--- config.mk ---
export PLATFORM = asap7
export DESIGN_NAME = mul_debug
export DESIGN_NICKNAME = d
export VERILOG_FILES = /design/src/rtl/mul_debug.sv
export SDC_FILE = /design/constraint.sdc
export NUM_CORES = 2
export LEC_CHECK = 0
export BUFFER_PORTS_ARGS = -buffer_cell BUFx2_ASAP7_75t_R
export CAP_MARGIN = 20
export CELL_PAD_IN_SITES_DETAIL_PLACEMENT = 1
export CELL_PAD_IN_SITES_GLOBAL_PLACEMENT = 1
export CORE_ASPECT_RATIO = 1.25
export CORE_MARGIN = 1.2
export CORE_UTILIZATION = 35
export CORNER = WC
export DETAILED_ROUTE_END_ITERATION = 10
export PLACE_DENSITY = 0.63
export SYNTH_ARGS = -nofsm -noshare
export SYNTH_HDL_FRONTEND = slang
export SYNTH_SLANG_ARGS = --single-unit
--- constraint.sdc ---
# times in ps, capacitances in fF
create_clock -name clock -period 1908 [get_ports clock]
set_input_delay 0 -clock clock [delete_from_list [all_inputs] [get_ports clock]]
set_output_delay 0 -clock clock [all_outputs]
set_load 10 [all_outputs]
--- src/rtl/mul_debug.sv ---
// Two-stage RV32M multiply unit (MUL/MULH/MULHSU/MULHU), fixed 2-edge latency, no back-pressure.
// Optional macro MUL_DEBUG_TRACE_EN adds a completion trace print and an io_op X/Z check.
module mul_debug (
  input  logic        clock,
  input  logic        reset,
  input  logic        io_v,
  input  logic [31:0] io_a,
  input  logic [31:0] io_b,
  input  logic [1:0]  io_op,
  output logic [31:0] io_res
);

  localparam logic [1:0] OP_MUL    = 2'd0;
  localparam logic [1:0] OP_MULHU  = 2'd3;

  logic        v_q, v_d;
  logic [1:0]  op_q, op_d;
  logic [32:0] a_q, a_d;
  logic [32:0] b_q, b_d;
  logic [31:0] res_q, res_d;
  logic [63:0] a_wide, b_wide, prod;

  // Operand data only loads on a valid issue so idle-cycle inputs (even X) never reach stage 2.
  always_comb begin
    v_d  = io_v;
    op_d = op_q;
    a_d  = a_q;
    b_d  = b_q;
    if (io_v) begin
      op_d = io_op;
      a_d  = (io_op == OP_MULHU) ? {1'b0, io_a} : {io_a[31], io_a};
      b_d  = io_op[1] ? {1'b0, io_b} : {io_b[31], io_b};
    end
  end

  always_ff @(posedge clock) begin
    if (reset) begin
      v_q  <= 1'b0;
      op_q <= OP_MUL;
      a_q  <= '0;
      b_q  <= '0;
    end else begin
      v_q  <= v_d;
      op_q <= op_d;
      a_q  <= a_d;
      b_q  <= b_d;
    end
  end

  // Low 64 bits of the 33x33 signed product: sign-extend to 64 and multiply modulo 2^64.
  assign a_wide = {{31{a_q[32]}}, a_q};
  assign b_wide = {{31{b_q[32]}}, b_q};
  assign prod   = a_wide * b_wide;

  always_comb begin
    res_d = res_q;
    if (v_q) begin
      res_d = (op_q == OP_MUL) ? prod[31:0] : prod[63:32];
    end
  end

  always_ff @(posedge clock) begin
    if (reset) begin
      res_q <= '0;
    end else begin
      res_q <= res_d;
    end
  end

  assign io_res = res_q;

`ifdef MUL_DEBUG_TRACE_EN
  always @(posedge clock) begin
    if (!reset && v_q) begin
      $display("mul_debug: op=%0d a=%08h b=%08h res=%08h", op_q, a_q[31:0], b_q[31:0], res_d);
    end
  end

  always @(posedge clock) begin
    if (!reset && io_v) begin
      assert (!$isunknown(io_op))
        else $error("mul_debug: io_op has X/Z bits while io_v=1 (%b)", io_op);
    end
  end
`else
`endif

endmodule

======== Word-level counts from Yosys, hierarchy flattened ========
Index checks and enable logic that the tools add are counted.
storage, ports and cells
  bits in latches ......................... 0
  bits in writable memories ............... 0
  memories kept ........................... 0
  flip-flop bits (word level) ............. 101
  memory bits (read-only) ................. 0
  output and inout bits ................... 32
  word-level logic and storage cells ...... 11
cells by class
  $add $sub $neg .......................... 0
  shift-type cells ........................ 0
  equality and inequality tests ........... 1
  bitwise gates (word level) .............. 0
  mux-type cells .......................... 3
  divide/modulo/power cells ............... 0
  $mul .................................... 1
  $lt $le $gt $ge ......................... 0
  reduce and logical (&&, ||, !) cells .... 1
operators with widths
  operator                                        number
  33-bit two-way mux                              2
  33-bit by 33-bit multiplier with 64-bit output  1
  32-bit two-way mux                              1
  2-bit equality test, second input constant      1
  2-bit logical NOT                               1

======== Logic depth before layout (Yosys ltp) ========
  depth after elaboration ................. 2
  mapped depth ............................ 35
  depth with buffers taken out ............ 30

======== Worst setup path before layout ========
OpenSTA, ideal clock, no wires.
  path kind ............................... flip-flop to flip-flop
  start point ............................. register a_q[32]
  end point ............................... register res_q[29] (netlist: io_res[29])
  cell stages (with the launch flop) ...... 31
  period minus slack after synthesis ...... 1815.2 ps
  path buffers ............................ 6
  slack ................................... 92.8 ps
  arrival ................................. 1806.7 ps
  required time ........................... 1899.5 ps
  cells stage by stage .................... DFFHQNx1 -> BUFx2 -> BUFx2 -> BUFx2 -> OR2x2 -> BUFx2 -> FAx1 -> BUFx2 -> NOR3x1 -> AO21x1 -> XNOR2x2 -> INVx1 -> FAx1 -> INVx1 -> FAx1 -> INVx1 -> FAx1 -> INVx1 -> FAx1 -> XOR2x2 -> AND2x2 -> INVx1 -> OR2x2 -> OR3x1 -> INVx1 -> AND2x2 -> AO21x1 -> XNOR2x2 -> AO21x1 -> OA211x2 -> BUFx2
on the way
  word-level cells in the longest chain between the ends .. 2
RTL lines
  item                                            line  RTL
  start: declaration                              18    logic [32:0] a_q, a_d;
  start signal: assignment                        40    a_q <= '0;
  start signal: assignment                        45    a_q <= a_d;
  33-bit by 33-bit multiplier with 64-bit output  53    assign prod = a_wide * b_wide;
  32-bit two-way mux                              58    res_d = (op_q == OP_MUL) ? prod[31:0] : prod[63:32];
  end signal: assignment                          66    res_q <= res_d;
  end: declaration                                20    logic [31:0] res_q, res_d;
No other way between the ends.
A chain may end at the register's enable or synchronous reset.

======== Worst setup path after layout ========
  start point ............................. register a_q[24]
  end point ............................... register res_q[29] (netlist: io_res[29])
Same word-level chain as after synthesis.

==> metrics.txt <==
crit path DAT 1838 ps; crit path time final 1775 ps; library cell used as clock root buffer BUFx16f_ASAP7_75t_R; Initial Utilization 0.354; Max-Slew Margin vs Limit 0.149; number of instances in the placed design 6142; worst setup margin 133 ps; final number of max-transition violations 0; clock tree from TritonCTS done; summed negative setup slack over all endpoints 0 ps; vertical extent of the die 48.9 um; hold-critical path endpoint a_q[12]$_SDFFE_PP0P_; number of DRC markers after the initial detailed-route iteration 717; share of flip-flops with an asynchronous set or reset 0; num rows 171; Final Cycle Share 0.930; Total Routing Usage GR 0.102; Post-Route Skew 9.21 ps; prevailing post-synth register cell DFFHQNx1_ASAP7_75t_R; Static Leak 6710 nW; most frequent cell after synthesis INVx1_ASAP7_75t_R; clock-pin slew reported for the worst setup and hold paths after clock tree synthesis 25 ps; number of diodes 0; Final Cell Area 623 sq um; Unique masters post-synth 43; capture point of the worst reg-to-reg path io_res[29]$_SDFFE_PP0P_; iteration count of the initial detailed-routing pass 4; WL M4 755 um; Reg2Reg Setup Slack 133 ps; detailed-routed wire length on M3 9.55 mm; sort of element at the start of the critical path register; Clock Sink Count 101; type of the worst min-delay path input port to register; peak clock frequency supported by timing 0.564 GHz; Area growth, synth to finish 2.78%; final RePlAce weighted congestion 0.598; reported max-cap violation count 0; Core Box Area 0.00172 sq mm; nets 6991; number of design rule violations left after detail routing 0; total wire length after detailed routing 15.9 mm; non-filler instance count after layout 6276; syn_area_per_cell 0.103 sq um; final number of hold-violating endpoints 0; cell with the largest stage delay on the worst path DFFHQNx2_ASAP7_75t_R; top post-synthesis cells by count 1965 x INVx1_ASAP7_75t_R, 1123 x NOR2x1_ASAP7_75t_R, 1079 x FAx1_ASAP7_75t_R, 386 x BUFx2_ASAP7_75t_R, 159 x XOR2x2_ASAP7_75t_R; DRT antenna net count 0; worst hold path cell count 3; unrepaired setup endpoints after global routing no; Post-Synthesis Cells 5871; pin slew with the least headroom to its limit 272 ps; M2 wire length 5.38 mm; number of setup buffers added after CTS 0; most frequent cell on the critical path INVx1_ASAP7_75t_R; status finished, final reports clean; Post-Place Worst Slack 137 ps; proportion of synthesized chip area in sequential cells 0.0486; startpoint of the most critical register-to-register path a_q[24]$_SDFFE_PP0P_; Yosys warning count 1; family with the most delay on the worst path adder cells; Max Fanout on Critical Path 20; Clock Latency Late Sink 76 ps; highest ir drop seen on vdd 3.46 mV; main area contributors after synthesis FAx1_ASAP7_75t_R 36%, NOR2x1_ASAP7_75t_R 16%, INVx1_ASAP7_75t_R 14%; buffer and inverter count on the worst path 10; min-delay src io_a[12]; wire length of the first global-routing pass 24.8 mm; dpl hpwl 13.8 mm; Die W 39.6 um; critical setup path kind register to register; number of clock buffers inserted by TritonCTS 9; post-cts gate resize count 0; endpoints failing setup 0; Die Outline Area 0.00194 sq mm; routed len/inst 2.54 um; H-tree Lvls 3; vias in the first global route 43100; maximum number of pins on one net before global-route repair 87; Post-Synthesis Cell Area 607 sq um; library cell with the largest summed area after synthesis FAx1_ASAP7_75t_R; ratio of cells with drive above 1 in the final layout 0.207; Boundary Pins 101; count of input and output buffers 100; number of hold buffers added after cts 118; CTS max path bufs 2; number of synthesized register bits 101; Worst path max stage delay 158 ps; via count 41200; pwr/cell area 3000 mW/mm^2; Reg2Reg Depth 28; fraction of post-synthesis cell area in the top cell type by area 0.363; Overflow after GRT 0; Syn Nets 7019; routed via count divided by cell count 6.56; required time reported for the critical path endpoint 1972 ps; placed instance area 610 sq um; Worst setup EP type register
[sequential cells by signal (all words and copies together) (netlist names)]
signal and count:
a_q 33, v_q 1, b_q 33, op_q 2, io_res 32
[metal layers]
layer | vias to the layer above | part of all wire | GRT usage
M1 | 13800 | - | -
M2 | 25700 | 0.34 | 0.215
M3 | 1567 | 0.60 | 0.251
M4 | 128 | 0.047 | 0.00760
M5 | 2 | 0.014 | 0.0107
M6 | 0 | 0.00019 | 0
M7 | - | 0 | 0
[tightest hold or removal path: cells and delay by family]
family          cells  cell delay, ps
buf+inv             2              52
compound gates      1              48
[worst max-delay path by stage]
stage | depth (start not counted) | start | slack (ps) | to
after floorplan | 30 | a_q[32]$_SDFFE_PP0P_ | 93 | io_res[29]$_SDFFE_PP0P_
after global placement | 28 | a_q[24]$_SDFFE_PP0P_ | 147 | io_res[29]$_SDFFE_PP0P_
after detailed placement | 28 | a_q[24]$_SDFFE_PP0P_ | 137 | io_res[29]$_SDFFE_PP0P_
after CTS | 28 | a_q[24]$_SDFFE_PP0P_ | 118 | io_res[29]$_SDFFE_PP0P_
after global routing | 29 | b_q[5]$_SDFFE_PP0P_ | 54 | io_res[28]$_SDFFE_PP0P_
final | 28 | a_q[24]$_SDFFE_PP0P_ | 133 | io_res[29]$_SDFFE_PP0P_
[through the flow]
stage	hold slack (ps)	total power, mW	util
2_1_floorplan	11.0	1.58	-
3_3_place_gp	55.7	1.82	0.356
3_5_place_dp	56.1	1.83	0.356
4_1_cts	1.13	1.89	0.363
5_1_grt	4.99	1.96	0.363
6_report	5.56	1.87	0.363
[cell usage in the layout, fill, tap and decap left out, types with 11 or more instances in the layout]
cell type,Yosys,final
AOI21x1_ASAP7_75t_R,22,22
AO221x1_ASAP7_75t_R,12,12
BUFx2_ASAP7_75t_R,386,302
MAJx2_ASAP7_75t_R,78,78
BUFx3_ASAP7_75t_R,4,26
FAx1_ASAP7_75t_R,1079,1079
NOR2x1_ASAP7_75t_R,1123,1123
OR3x1_ASAP7_75t_R,54,54
BUFx5_ASAP7_75t_R,0,16
XNOR2x1_ASAP7_75t_R,16,16
INVx1_ASAP7_75t_R,1965,1962
OR2x2_ASAP7_75t_R,110,110
DFFHQNx2_ASAP7_75t_R,0,57
OAI21x1_ASAP7_75t_R,32,32
OA21x2_ASAP7_75t_R,73,73
AND2x2_ASAP7_75t_R,86,86
XOR2x2_ASAP7_75t_R,159,159
OA211x2_ASAP7_75t_R,90,90
NAND2x1_ASAP7_75t_R,132,132
BUFx6f_ASAP7_75t_R,4,11
AO21x1_ASAP7_75t_R,83,83
DFFHQNx1_ASAP7_75t_R,101,35
AND4x1_ASAP7_75t_R,11,11
AND3x1_ASAP7_75t_R,36,36
XNOR2x2_ASAP7_75t_R,153,153
[report_power, final]
part / internal [mW] / leakage [nW] / switching (mW) / total [mW]
sequential: 0.0625 / 327 / 0.0207 / 0.0835
combinational: 0.747 / 6310 / 0.979 / 1.73
clock: 0.0279 / 80.2 / 0.0257 / 0.0537
[logic make-up after synthesis]
kind of cell | count (synthesis) | share of synthesized area
xor gates and xnor gates | 328 | 0.0871
and+or+nand+nor | 1575 | 0.229
adders and majority gates | 1157 | 0.380
AOI/OAI and AO/OA | 350 | 0.0655
buffers and inverters | 2360 | 0.190
DFF | 101 | 0.0486
[cell type report]
| class | instances | area [sq um] |
|---|---|---|
| inverters | 1966 | 86.1 |
| clock buffers | 9 | 2.89 |
| well taps | 428 | 12.5 |
| flip-flops and latches | 101 | 30.5 |
| multi-input cells | 3410 | 462 |
| clock inverters | 7 | 1.65 |
| fillers | 11100 | 1090 |
| repair buffers | 355 | 27.8 |
Note: power is estimated with default switching activity, not from simulation.
